--- src/rtl/prog_loader.sv ---
// Program loader and run supervisor: streams instructions into imem, pulses core start, then times the run until halt.
// Optional RUN-cycle watchdog enabled by defining LOADER_TIMEOUT_EN (limit set by TIMEOUT).
module prog_loader #(
    parameter int unsigned ADDR_W     = 12,
    parameter int unsigned INST_W     = 9,
    parameter int unsigned CNT_W      = 32,
    parameter int unsigned START_HOLD = 4,
    parameter int unsigned TIMEOUT    = 1000000
) (
    input  logic              CLK,
    input  logic              init,
    input  logic              in_valid,
    input  logic [INST_W-1:0] in_data,
    input  logic              in_last,
    output logic              in_ready,
    output logic              imem_we,
    output logic [ADDR_W-1:0] imem_addr,
    output logic [INST_W-1:0] imem_wdata,
    output logic              core_start,
    input  logic              core_halt,
    output logic              done,
    output logic              err,
    output logic [CNT_W-1:0]  cycle_count
);

    localparam int unsigned HOLD_W = (START_HOLD > 1) ? $clog2(START_HOLD) : 1;
    localparam logic [HOLD_W-1:0] HOLD_LAST = HOLD_W'(START_HOLD - 1);
    localparam logic [CNT_W-1:0]  TO_LAST   = CNT_W'(TIMEOUT - 1);
`ifdef LOADER_TIMEOUT_EN
    localparam bit TIMEOUT_EN = 1'b1;
`else
    localparam bit TIMEOUT_EN = 1'b0;
`endif

    typedef enum logic [2:0] {
        S_LOAD,
        S_START,
        S_RUN,
        S_DONE,
        S_ERR
    } state_t;

    state_t            state;
    logic [ADDR_W-1:0] addr;
    logic [HOLD_W-1:0] hold;
    logic              accept;
    logic              addr_full;
    logic              cnt_sat;
    logic              timeout_hit;

    // Write port is a zero-latency pass-through of the accepted word.
    assign in_ready    = (state == S_LOAD) & ~init;
    assign accept      = in_valid & in_ready;
    assign imem_we     = accept;
    assign imem_addr   = addr;
    assign imem_wdata  = in_data;
    assign addr_full   = &addr;
    assign cnt_sat     = &cycle_count;
    assign timeout_hit = TIMEOUT_EN && (cycle_count == TO_LAST);

    always_ff @(posedge CLK) begin
        if (init) begin
            state       <= S_LOAD;
            addr        <= '0;
            hold        <= '0;
            core_start  <= 1'b1;
            done        <= 1'b0;
            err         <= 1'b0;
            cycle_count <= '0;
        end else begin
            case (state)
                S_LOAD: begin
                    core_start <= 1'b1;
                    if (accept) begin
                        // Address sticks at the top on overflow; no wrap onto word 0.
                        if (!addr_full) begin
                            addr <= addr + ADDR_W'(1);
                        end
                        if (in_last) begin
                            state <= S_START;
                            hold  <= '0;
                        end else if (addr_full) begin
                            state <= S_ERR;
                            err   <= 1'b1;
                        end
                    end
                end
                S_START: begin
                    hold <= hold + HOLD_W'(1);
                    if (hold == HOLD_LAST) begin
                        state      <= S_RUN;
                        core_start <= 1'b0;
                    end else begin
                        core_start <= 1'b1;
                    end
                end
                S_RUN: begin
                    if (core_halt) begin
                        state <= S_DONE;
                        done  <= 1'b1;
                    end else begin
                        if (!cnt_sat) begin
                            cycle_count <= cycle_count + CNT_W'(1);
                        end
                        // Watchdog trip parks the core back under start.
                        if (timeout_hit) begin
                            state      <= S_ERR;
                            err        <= 1'b1;
                            core_start <= 1'b1;
                        end
                    end
                end
                S_DONE: begin
                    core_start <= 1'b0;
                    done       <= 1'b1;
                end
                S_ERR: begin
                    core_start <= 1'b1;
                    err        <= 1'b1;
                end
                default: begin
                    state      <= S_LOAD;
                    core_start <= 1'b1;
                end
            endcase
        end
    end

endmodule

--- config.mk ---
export PLATFORM = ihp-sg13g2
export DESIGN_NAME = prog_loader
export DESIGN_NICKNAME = d
export VERILOG_FILES = /design/src/rtl/prog_loader.sv
export SDC_FILE = /design/constraint.sdc
export NUM_CORES = 1
export LEC_CHECK = 0
export ABC_AREA = 0
export BUFFER_PORTS_ARGS = -buffer_cell sg13g2_buf_2
export CAP_MARGIN = 20
export CORE_UTILIZATION = 55
export CTS_CLUSTER_SIZE = 4
export DETAILED_ROUTE_END_ITERATION = 6
export GPL_TIMING_DRIVEN = 1
export HOLD_SLACK_MARGIN = 0.05
export PLACE_DENSITY = 0.78
export SLEW_MARGIN = 5
export SYNTH_ARGS = -nofsm -noshare
export SYNTH_HDL_FRONTEND = slang
export SYNTH_SLANG_ARGS = --single-unit
export TNS_END_PERCENT = 10
--- constraint.sdc ---
create_clock -name CLK -period 4.06 [get_ports CLK]
set_input_delay 0.406 -clock CLK [delete_from_list [all_inputs] [get_ports CLK]]
set_output_delay 0.406 -clock CLK [all_outputs]
set_load 0.05 [all_outputs]
; Yosys cells after proc, flatten, opt, wreduce, memory -nomap -nowiden
; Cells that the tools add are included.
[word_totals]
register_bits = 52
input_bits = 14
output_inout_bits = 58
elab_cells = 59
[classes]
n_addsub = 3
n_eq_ne = 12
muxes = 17
n_bitwise = 7
n_reduce_logical = 13
[op_table]
columns = cell, count
row1 = adder 32 x 1 -> 32 bit (second input constant), 1
row2 = AND reduction 32 bit, 1
row3 = two-way mux 3 bit, 5
row4 = adder 12 x 1 -> 12 bit (second input constant), 1
row5 = inequality test 2 bit (second input constant), 6
row6 = case mux 3 bit (4 select lines), 1
row7 = AND reduction 12 bit, 1
row8 = AND reduction 3 bit, 3
row9 = == test 3 x 2 -> 1 bit (second input constant), 2
row10 = nonzero test 2 bit, 3
row11 = two-way mux 1 bit, 5
row12 = inverter 1 bit, 5
row13 = AND reduction 5 bit, 1
row14 = two-way mux 2 bit, 2
row15 = case mux 1 bit (2 select lines), 2
row16 = case mux 2 bit (2 select lines), 1
row17 = AND reduction 4 bit, 1
row18 = == test 3 x 1 -> 1 bit (second input constant), 1
row19 = == test 3 bit (second input constant), 1
row20 = logical NOT 3 bit, 1
row21 = inequality test 3 bit (second input constant), 1
row22 = case mux 1 bit (3 select lines), 1
row23 = adder 2 x 1 -> 2 bit (second input constant), 1
row24 = bitwise AND 1 bit, 2
row25 = other kinds (3), 3

; Longest topological paths before layout
; Gate-level depths: netlist of run 1.
[depth]
depth_word = 5
depth_mapped = 8
mapped_depth_nobuf = 6

; Worst setup path before layout of run 1
; Ideal clock, no wire load.
[synth_path]
path_kind = input port to flip-flop
start = in init
end = reg hold[1]
arrival_ns = 1.799
t_required_ns = 3.934
path_slack_ns = 2.135
cell_stages = 7
path_cell_list = buf_1 -> nor4_2 -> nand2_1 -> inv_1 -> a21oi_1 -> o21ai_1 -> a21oi_1
[synth_between]
elab_chain_cells = 5
[synth_lines]
columns = item, line_no
row1 = "start, declared", 11  ; input logic init,
row2 = inverter 1 bit, 52  ; assign in_ready = (state == S_LOAD) & ~init;
row3 = bitwise AND 1 bit, 52
row4 = via in_ready, 15  ; output logic in_ready,
row5 = bitwise AND 1 bit, 53  ; assign accept = in_valid & in_ready;
row6 = via imem_we, 16  ; output logic imem_we,
row7 = inequality test 2 bit (no source line), -
row8 = AND reduction 3 bit (no source line), -
row9 = "end signal, assigned", 89  ; hold <= hold + HOLD_W'(1);
row10 = "end, declared", 45  ; logic [HOLD_W-1:0] hold;
; The timed path passes the listed nets, and every way through them passes these cells.
; A chain may end at the register's enable or synchronous reset.

; Worst setup path after layout of run 1
[layout_path]
start = reg state[1]
end = out imem_we
[layout_between]
elab_chain_cells = 3
[layout_lines]
columns = item, line_no
row1 = "start, declared", 43  ; state_t state;
row2 = "start signal, assigned", 63  ; state <= S_LOAD;
row3 = "start signal, assigned", 80  ; state <= S_START;
row4 = "start signal, assigned", 83  ; state <= S_ERR;
row5 = logical NOT 3 bit, 52
row6 = bitwise AND 1 bit, 52
row7 = bitwise AND 1 bit, 53
row8 = "end, declared", 16
; No other way between the ends.

==> flow_summary.json, run 1 <==
{
  "setup_viol": 0,
  "r2r_slack_ns": 2.37,
  "cp_slowest_cell": "nand2_1",
  "worstSkewPairLatency_ns": 0.23,
  "nets": 454,
  "die_h_um": 133,
  "wirelength_metal2_mm": 4.94,
  "wl_metal3_mm": 3.94,
  "grt_pass1_wl_mm": 14.8,
  "cp_cell_sequence": "buf_1 -> nor4_2 -> nand2_1 -> inv_1 -> buf_2",
  "power_frac_seq_pct": 75.6,
  "start_util_pct": 57.1,
  "finalCritPeriodShare_pct": 42.2,
  "synth_area_mm2": 0.00526,
  "power_frac_clock_pct": 21.3,
  "fin_area_mm2": 0.00618,
  "cts_sinks": 52,
  "cp_max_fo": 8,
  "critical_path.top_delay_family": "simple AND/OR/NAND/NOR gates",
  "r2r_start": "cycle_count[0]$_SDFFE_PP0P_",
  "drv_fanout": 0,
  "die_width_um": 133,
  "cts_tree": "done",
  "synth.avg_cell_area_um2": 15.7,
  "ys_ff_latch": 52,
  "min_period_ns": 1.71,
  "worst-setup-path-type": "reg -> out",
  "crit_arrival_ns": 1.31,
  "area_growth_pct": 17.5,
  "io_pins": 72,
  "cts_made_buffers": 9,
  "setup_slack_ns": 2.35,
  "antenna_left": 0,
  "dieArea_mm2": 0.0176,
  "fmax_mhz": 584,
  "tapCellCount": 0,
  "cp.required_ns": 3.65,
  "clockBufferDepth": 2,
  "r2r_end": "cycle_count[20]$_SDFFE_PP0P_",
  "drt_wl_total_mm": 9.01,
  "routabilityCongestion": 0.486,
  "skew_ns": 0.00621,
  "hold_class": "reg -> reg",
  "synth_ff_type": "dfrbpq_1",
  "first_pass_iters": 4,
  "htreeDepth": 3,
  "drtIter0Drc": 111,
  "tns_ns": 0,
  "swShare_pct": 14.6,
  "synth_cell_types": 30,
  "ctsHoldBuffers": 0,
  "rsz0062_at_grt": "false",
  "cp-end-kind": "output port",
  "cts-root-buf": "buf_4",
  "cts_repair_resize_count": 0,
  "syn_inst": 334,
  "cp_num_buf_inv": 3,
  "final_common_cell": "buf_2",
  "vias": 2516,
  "place_area_mm2": 0.00603,
  "ys_seq_area_share_pct": 48.4,
  "place_ws_ns": 2.31,
  "hold_viol_final": 0,
  "power-per-cell-area_mw_per_mm2": 149,
  "grt_usage_pct": 7.24,
  "layout_common_cells": "buf_2 (53), dfrbpq_1 (52), tiehi (52), nor2_1 (39), a21oi_1 (27)",
  "maxCapViolations": 0,
  "via_per_inst": 5.69,
  "coreArea_mm2": 0.00921,
  "grt_max_degree": 9,
  "wl_per_cell_um": 20.4,
  "cts_setup_buffers": 0,
  "antenna_found_initial": 0,
  "cell_internal_pwr_mw": 0.783,
  "rows": 25,
  "outcome": "finished, final reports clean",
  "clkSlewWorstSetupHoldPaths_ns": 0.05,
  "drive_gt1_share_pct": 14.9,
  "topRoutingLayerUsed": "Metal4",
  "grt_pass1_vias": 2547,
  "route.metal4.wl_um": 138,
  "comb_power_share_pct": 3.1,
  "p_leak_nw": 209,
  "port-buffer-count": 53,
  "maxSlewHeadroom_pct": 83.4,
  "worstHoldStart": "err$_SDFFE_PP0P_",
  "slew_violations": 0,
  "p_switching_mw": 0.134,
  "yosysWarnings": 1,
  "overflow": 0,
  "hold_end": "err$_SDFFE_PP0P_",
  "rr_worst_depth": 6,
  "route.detailed.drc": 0,
  "cp_slowest_stage_delay_ns": 0.23,
  "min_path_cells": 2,
  "irDropWorstVdd_v": 0.00124,
  "hpwlAfterDp_mm": 7.10,
  "n_antenna_cell": 0,
  "num-fill-cells": 478,
  "tightest_slew_ns": 0.416,
  "cp-start-kind": "register"
}
synth_stat cells, drive strengths merged, types with 11 or more instances:
| cell | number | area (um2) |
|---|---|---|
| or3 | 15 | 191 |
| nor2b | 11 | 99.8 |
| nand3 | 14 | 127 |
| nor2 | 39 | 283 |
| nand4 | 13 | 142 |
| a21oi | 27 | 245 |
| inv | 16 | 87.1 |
| nand2 | 18 | 131 |
| o21ai | 20 | 181 |
| dfrbpq | 52 | 2550 |
| buf | 23 | 187 |
| nor3 | 26 | 243 |
stage by stage:
stage / instances / util, % / power, mW / hold WS, ns
after floorplan: 385 / - / 0.733 / 0.299
after global placement: 429 / 65.4 / 0.731 / 0.283
after detailed placement: 429 / 65.4 / 0.732 / 0.289
after CTS: 442 / 67.1 / 0.923 / 0.305
after global routing: 442 / 67.1 / 0.947 / 0.303
final: 442 / 67.1 / 0.918 / 0.301
power by group through the flow:
stage	clock [mW]	sequential, mW	combinational [mW]
after floorplan	0	0.705	0.0280
after global placement	0	0.704	0.0276
after detailed placement	0	0.704	0.0279
after CTS	0.202	0.693	0.0280
after global routing	0.222	0.693	0.0323
final	0.196	0.694	0.0286
flip-flops by register name (all words and copies together), names as in the netlist:
signal / flops
err: 1
core_start: 1
hold: 2
cycle_count: 32
state: 3
done: 1
imem_addr: 12
worst min-delay path, cell delays in order, from the launching register on:
cell and delay (ns):
dfrbpq_1 0.19, nand2b_1 0.04, o21ai_1 0.04
cell type report:
type                    instances  area (um2)  area share [%]
clock inverters                 4        21.8           0.352
repair buffers                 67         582            9.43
multi-input cells             242        2430            39.4
flip-flops and latches         52        2550            41.2
inverters                      16        87.1            1.41
tie cells                      52         377            6.11
clock buffers                   9         131            2.11
worst max path at each step:
stage / depth (start not counted) / slack [ns] / from / end
global route: 5 / 2.18 / state[1]$_SDFFE_PP0P_ / imem_we
floorplan: 7 / 2.13 / init / hold[1]$_SDFFE_PP0P_
finish: 5 / 2.35 / state[1]$_SDFFE_PP0P_ / imem_we
global placement: 7 / 2.34 / core_halt / cycle_count[28]$_SDFFE_PP0P_
detailed placement: 7 / 2.31 / core_halt / cycle_count[28]$_SDFFE_PP0P_
CTS: 5 / 2.33 / state[1]$_SDFFE_PP0P_ / imem_we
kinds of logic (layout without fill, tap and decap cells):
family | count (synthesis) | count (layout) | synth area share (%)
other | 1 | 52 | 0.138
xor gates and xnor gates | 10 | 10 | 2.76
AOI/OAI and AO/OA | 50 | 50 | 8.83
muxes | 8 | 8 | 2.76
DFF | 52 | 52 | 48.4
buffers and inverters | 39 | 96 | 5.21
and+or+nand+nor | 174 | 174 | 31.9
metal layers:
metal,track usage (%),up-vias
Metal4,0,0
Metal2,18.7,1110
Metal3,11.2,38
Metal5,0,-
Metal1,-,1368
Note: power is estimated with default switching activity, not from simulation.
==> run 2: changes to the inputs <==
--- a/config.mk
+++ b/config.mk
@@ -8,12 +8,12 @@
 export ABC_AREA = 0
 export BUFFER_PORTS_ARGS = -buffer_cell sg13g2_buf_2
 export CAP_MARGIN = 20
-export CORE_UTILIZATION = 55
+export CORE_UTILIZATION = 50
 export CTS_CLUSTER_SIZE = 4
 export DETAILED_ROUTE_END_ITERATION = 6
 export GPL_TIMING_DRIVEN = 1
 export HOLD_SLACK_MARGIN = 0.05
-export PLACE_DENSITY = 0.78
+export PLACE_DENSITY = 0.74
 export SLEW_MARGIN = 5
 export SYNTH_ARGS = -nofsm -noshare
 export SYNTH_HDL_FRONTEND = slang
==> constraint.sdc (replaced) <==
create_clock -name CLK -period 1.4 [get_ports CLK]
set_input_delay 0.14 -clock CLK [delete_from_list [all_inputs] [get_ports CLK]]
set_output_delay 0.14 -clock CLK [all_outputs]
set_load 0.05 [all_outputs]
==> run 2 against run 1 <==
Critical path type is now reg -> reg. Worst hold slack lost 0.11 ns. Combinational power increased to 3.2 times the previous value. Largest cell class unchanged. Flip-flop and latch count stayed put. Via count rose by 4.7%. Cell area grew 4.8%. Utilization down 2.7 points. Wire length grew 7.0%. Non-clock buffer count increased by 32.
==> flow_summary.json, run 2 (synthesis results as in run 1) <==
{
  "outcome": "finished, final reports clean",
  "grt_max_degree": 9,
  "via_per_inst": 5.55,
  "drtIter0Drc": 145,
  "area_growth_pct": 23.0,
  "skew_ns": 0.00897,
  "power-per-cell-area_mw_per_mm2": 415,
  "cp-end-kind": "register",
  "coreArea_mm2": 0.0100,
  "dieArea_mm2": 0.0189,
  "n_antenna_cell": 0,
  "io_pins": 72,
  "wl_per_cell_um": 20.3,
  "hold_class": "in -> reg",
  "finalCritPeriodShare_pct": 94.4,
  "place_area_mm2": 0.00626,
  "cts_made_buffers": 9,
  "hold_viol_final": 0,
  "p_switching_mw": 0.398,
  "fmax_mhz": 757,
  "num-fill-cells": 529,
  "startpoint": "cycle_count[12]$_SDFFE_PP0P_",
  "maxCapViolations": 0,
  "largest_reg_flops": 32,
  "final_util_pct": 64.4,
  "cp-start-kind": "register",
  "start_util_pct": 52.3,
  "nets": 486,
  "final_common_cell": "buf_2",
  "cp_cell_sequence": "and3_1 -> and4_1 -> nand4_1 -> buf_2 -> or3_1 -> a21oi_1",
  "cp.required_ns": 1.50,
  "r2r_start": "cycle_count[12]$_SDFFE_PP0P_",
  "die_h_um": 138,
  "cts_tree": "done",
  "routabilityCongestion": 0.499,
  "clockBufferDepth": 2,
  "route.detailed.drc": 0,
  "crit_arrival_ns": 1.42,
  "power_frac_seq_pct": 74.9,
  "min_period_ns": 1.32,
  "drive_gt1_share_pct": 17.9,
  "maxSlewHeadroom_pct": 89.8,
  "drt_wl_total_mm": 9.65,
  "cell_internal_pwr_mw": 2.29,
  "setup_viol": 0,
  "p_leak_nw": 248,
  "ctsHoldBuffers": 0,
  "antenna_found_initial": 0,
  "p_total_mw": 2.68,
  "antenna_left": 0,
  "slew_violations": 0,
  "power_frac_clock_pct": 21.6,
  "hpwlAfterDp_mm": 7.62,
  "rsz0062_at_grt": "true",
  "comb_power_share_pct": 3.4,
  "grt_pass1_vias": 2619,
  "cts_sinks": 52,
  "grt_usage_pct": 6.99,
  "fin_area_mm2": 0.00647,
  "worstSkewPairLatency_ns": 0.23,
  "vias": 2635,
  "irDropWorstVdd_v": 0.00688,
  "fin_cells": 475,
  "cts-root-buf": "buf_4",
  "overflow": 0,
  "grt_pass1_wl_mm": 15.6,
  "placedCellCount": 457,
  "tapCellCount": 0,
  "die_width_um": 138,
  "cp_num_buf_inv": 1,
  "layout_common_cells": "buf_2 (60), tiehi (52), dfrbpq_1 (46), nor2_1 (39), buf_1 (38)",
  "port-buffer-count": 53,
  "worstHoldStart": "in_last",
  "swShare_pct": 14.8,
  "cp_slowest_cell": "dfrbpq_1",
  "cp_slowest_stage_delay_ns": 0.24,
  "rows": 26,
  "drv_fanout": 0,
  "top_register": "cycle_count",
  "cp_max_fo": 8,
  "first_pass_iters": 4,
  "htreeDepth": 3,
  "clkSlewWorstSetupHoldPaths_ns": 0.05,
  "tightest_slew_ns": 0.256,
  "worst-setup-path-type": "reg -> reg",
  "critical_path.top_delay_family": "simple AND/OR/NAND/NOR gates"
}
==> run 2: worst paths after layout <==
| path | to | slack [ns] | cells past startpoint |
|---|---|---|---|
| max | cycle_count[26]$_SDFFE_PP0P_ | 0.08 | 6 |
| min | state[2]$_SDFFE_PP0P_ | 0.19 | 4 |
| max reg2reg | cycle_count[26]$_SDFFE_PP0P_ | 0.08 | 6 |
| min reg2reg | done$_SDFFE_PP0P_ | 0.29 | 2 |
==> run 2: power by group through the flow <==
stage / Sequential, mW / Combinational (mW) / Clock [mW]
after CTS: 2.01 / 0.0869 / 0.604
after floorplan: 2.05 / 0.0851 / 0
final: 2.01 / 0.0921 / 0.581
after global routing: 2.01 / 0.103 / 0.663
after detailed placement: 2.04 / 0.0866 / 0
after global placement: 2.04 / 0.0852 / 0
==> run 2: timing repair <==
action                                  4_1_cts  5_1_grt
setup buffers                                 0        4
resized for setup                             0       11
hold endpoints to repair                      0        0
endpoints found under the setup margin        0       25
==> run 2: area by class of cell <==
cell class              instances  area [um2]  share of cell area (%)
clock buffers                  10         138                    2.13
clock inverters                 4        21.8                   0.336
inverters                      16        92.5                    1.43
multi-input cells             242        2440                    37.7
flip-flops and latches         52        2560                    39.5
tie cells                      52         377                    5.83
repair buffers                 99         842                    13.0
==> run 2: routing by layer <==
metal,vias up,global-route usage (%),wire length [um]
Metal4,0,0,166
Metal2,1155,18.0,5230
Metal1,1431,-,-
Metal5,-,0,0
Metal3,49,10.9,4260
==> run 2: through the flow <==
step | TNS, ns | setup slack (ns) | hold slack [ns]
final | 0 | 0.0786 | 0.190
after global routing | -0.0650 | -0.0218 | 0.173
after CTS | 0 | 0.00602 | 0.180
after detailed placement | 0 | 0.0451 | 0.279
after global placement | 0 | 0.0677 | 0.280
after floorplan | -0.636 | -0.0595 | 0.288
==> run 2: tightest hold or removal path: stages <==
cell     delay (ns)
buf_2          0.07
nor2_1         0.04
a21oi_1        0.10
nor2_1         0.04
==> run 3: changes to the inputs <==
--- a/config.mk
+++ b/config.mk
@@ -6,14 +6,14 @@
 export NUM_CORES = 1
 export LEC_CHECK = 0
 export ABC_AREA = 0
-export BUFFER_PORTS_ARGS = -buffer_cell sg13g2_buf_2
 export CAP_MARGIN = 20
-export CORE_UTILIZATION = 50
+export CORE_UTILIZATION = 55
 export CTS_CLUSTER_SIZE = 4
 export DETAILED_ROUTE_END_ITERATION = 6
+export DONT_BUFFER_PORTS = 1
 export GPL_TIMING_DRIVEN = 1
 export HOLD_SLACK_MARGIN = 0.05
-export PLACE_DENSITY = 0.74
+export PLACE_DENSITY = 0.72
 export SLEW_MARGIN = 5
 export SYNTH_ARGS = -nofsm -noshare
 export SYNTH_HDL_FRONTEND = slang
==> run 3 against run 2 <==
Largest power group unchanged. Register-to-register slack got worse by 0.02 ns. Worst hold slack got worse by 0.24 ns. Flip-flop and latch count stayed put. Wire length decreased by 2.0%. Highest routed layer unchanged. Fmax is 1.7% lower. Non-clock buffer count decreased by 25. Critical path depth unchanged. Combinational power fell by 26%. The flow now finishes with violations (hold timing). Critical path type unchanged. Cell area fell by 3.2%. Critical endpoint is now cycle_count[23]$_SDFFE_PP0P_.
==> flow_summary.json, run 3 (synthesis results as in run 1) <==
{
  "grt_pass1_wl_mm": 15.1,
  "min_period_ns": 1.34,
  "top_register": "cycle_count",
  "clkSlewWorstSetupHoldPaths_ns": 0.05,
  "r2r_start": "cycle_count[20]$_SDFFE_PP0P_",
  "irDropWorstVdd_v": 0.00327,
  "num-fill-cells": 468,
  "grt_max_degree": 63,
  "cp_max_fo": 6,
  "antenna_found_initial": 0,
  "vias": 2507,
  "io_pins": 72,
  "drv_fanout": 0,
  "fin_cells": 452,
  "power_frac_seq_pct": 75.0,
  "placedCellCount": 428,
  "antenna_left": 0,
  "die_h_um": 133,
  "cp-end-kind": "register",
  "cp-start-kind": "register",
  "place_ws_ns": 0.00301,
  "finalCritPeriodShare_pct": 96.0,
  "p_leak_nw": 206,
  "grt_pass1_vias": 2541,
  "violations": "hold timing",
  "hold_class": "in -> reg",
  "cts-root-buf": "buf_4",
  "grt_usage_pct": 7.50,
  "port-buffer-count": 0,
  "fmax_mhz": 744,
  "n_antenna_cell": 0,
  "swShare_pct": 14.3,
  "largest_reg_flops": 32,
  "comb_power_share_pct": 2.5,
  "hold_viol_final": 37,
  "tapCellCount": 0,
  "cts_sinks": 52,
  "worstHoldStart": "init",
  "setup_slack_ns": 0.0558,
  "wl_per_cell_um": 20.9,
  "coreArea_mm2": 0.00921,
  "cts_made_buffers": 9,
  "outcome": "finished, violations left",
  "drtIter0Drc": 137,
  "cts_tree": "done",
  "overflow": 0,
  "rows": 25,
  "maxSlewHeadroom_pct": 87.6,
  "clockBufferDepth": 2,
  "worstSkewPairLatency_ns": 0.24,
  "first_pass_iters": 4,
  "dieArea_mm2": 0.0176,
  "maxCapViolations": 0,
  "via_per_inst": 5.55,
  "power-per-cell-area_mw_per_mm2": 428,
  "ctsHoldBuffers": 5,
  "route.detailed.drc": 0,
  "power_frac_clock_pct": 22.5,
  "htreeDepth": 3,
  "cell_internal_pwr_mw": 2.30,
  "p_switching_mw": 0.383,
  "tns_ns": 0,
  "worst-setup-path-type": "reg -> reg",
  "setup_viol": 0,
  "startpoint": "cycle_count[20]$_SDFFE_PP0P_",
  "holdWs_ns": -0.0476,
  "layout_common_cells": "buf_1 (63), tiehi (52), dfrbpq_1 (46), nor2_1 (38), a21oi_1 (27)",
  "die_width_um": 133,
  "drt_wl_total_mm": 9.45,
  "skew_ns": 0.00958,
  "start_util_pct": 57.1,
  "rsz0062_at_grt": "true",
  "hpwlAfterDp_mm": 7.26,
  "area_growth_pct": 19.1,
  "nets": 461,
  "crit_arrival_ns": 1.45,
  "drive_gt1_share_pct": 7.08,
  "routabilityCongestion": 0.490,
  "slew_violations": 0,
  "cp.required_ns": 1.51,
  "tightest_slew_ns": 0.311,
  "final_common_cell": "buf_1"
}
==> run 3: changes by cell type in the layout (fill, tap and decap cells not counted) <==
cell | previous run | this run
dlygate4sd3_1 | 0 | 5
nor2_1 | 39 | 38
and3_2 | 1 | 0
buf_2 | 60 | 6
nor2_2 | 0 | 1
buf_1 | 38 | 63
and3_1 | 2 | 3
buf_4 | 11 | 12
==> run 3: stage by stage <==
stage | cell area [um2] | power [mW] | utilization (%) | hold slack, ns
after floorplan | 5670 | 2.13 | - | 0.288
after global placement | 5950 | 2.10 | 64.6 | 0.214
after CTS | 6210 | 2.70 | 67.4 | -0.0435
after global routing | 6260 | 2.78 | 68.0 | -0.0613
after detailed placement | 5950 | 2.10 | 64.6 | 0.216
final | 6260 | 2.68 | 68.0 | -0.0476
==> run 3: cell type report <==
class                   count  area [um2]  area share (%)
flip-flops and latches     52        2560            40.8
clock inverters             4        21.8           0.348
tie cells                  52         377            6.03
multi-input cells         242        2450            39.0
repair buffers             74         615            9.82
clock buffers              12         152            2.43
inverters                  16        92.5            1.48
==> run 3: worst paths after layout <==
| check | depth (start not counted) | slack, ns | to |
|---|---|---|---|
| worst min-delay path | 1 | -0.05 | cycle_count[4]$_SDFFE_PP0P_ |
| worst min register to register | 2 | 0.33 | hold[1]$_SDFFE_PP0P_ |
| worst max register to register | 6 | 0.06 | cycle_count[23]$_SDFFE_PP0P_ |
| worst max-delay path | 6 | 0.06 | cycle_count[23]$_SDFFE_PP0P_ |
==> run 3: repair_timing <==
item	in CTS	in global routing
endpoints found under the setup margin	5	26
resized for setup	3	8
hold endpoints to repair	42	37
pin swaps	1	10
setup buffers	0	3
==> run 3: critical path, cell delays in order, from the launching register on <==
cell      delay [ns]
dfrbpq_1        0.19
and4_1          0.21
nand4_1         0.22
nor3_1          0.15
buf_1           0.17
nand4_1         0.17
a21oi_1         0.12
==> run 3: routing by layer <==
metal / vias to the layer above / GRT usage [%] / routed length (um)
Metal1: 1388 / - / -
Metal2: 1083 / 18.8 / 5100
Metal3: 36 / 12.0 / 4190
Metal4: 0 / 0.0801 / 163
Metal5: - / 0 / 0
==> run 3: power by group through the flow <==
stage	registers [mW]	clock network, mW	logic (mW)
after global placement	2.04	0	0.0594
after global routing	2.00	0.696	0.0757
final	2.01	0.602	0.0679
after CTS	2.01	0.628	0.0633
after floorplan	2.05	0	0.0851
after detailed placement	2.04	0	0.0603
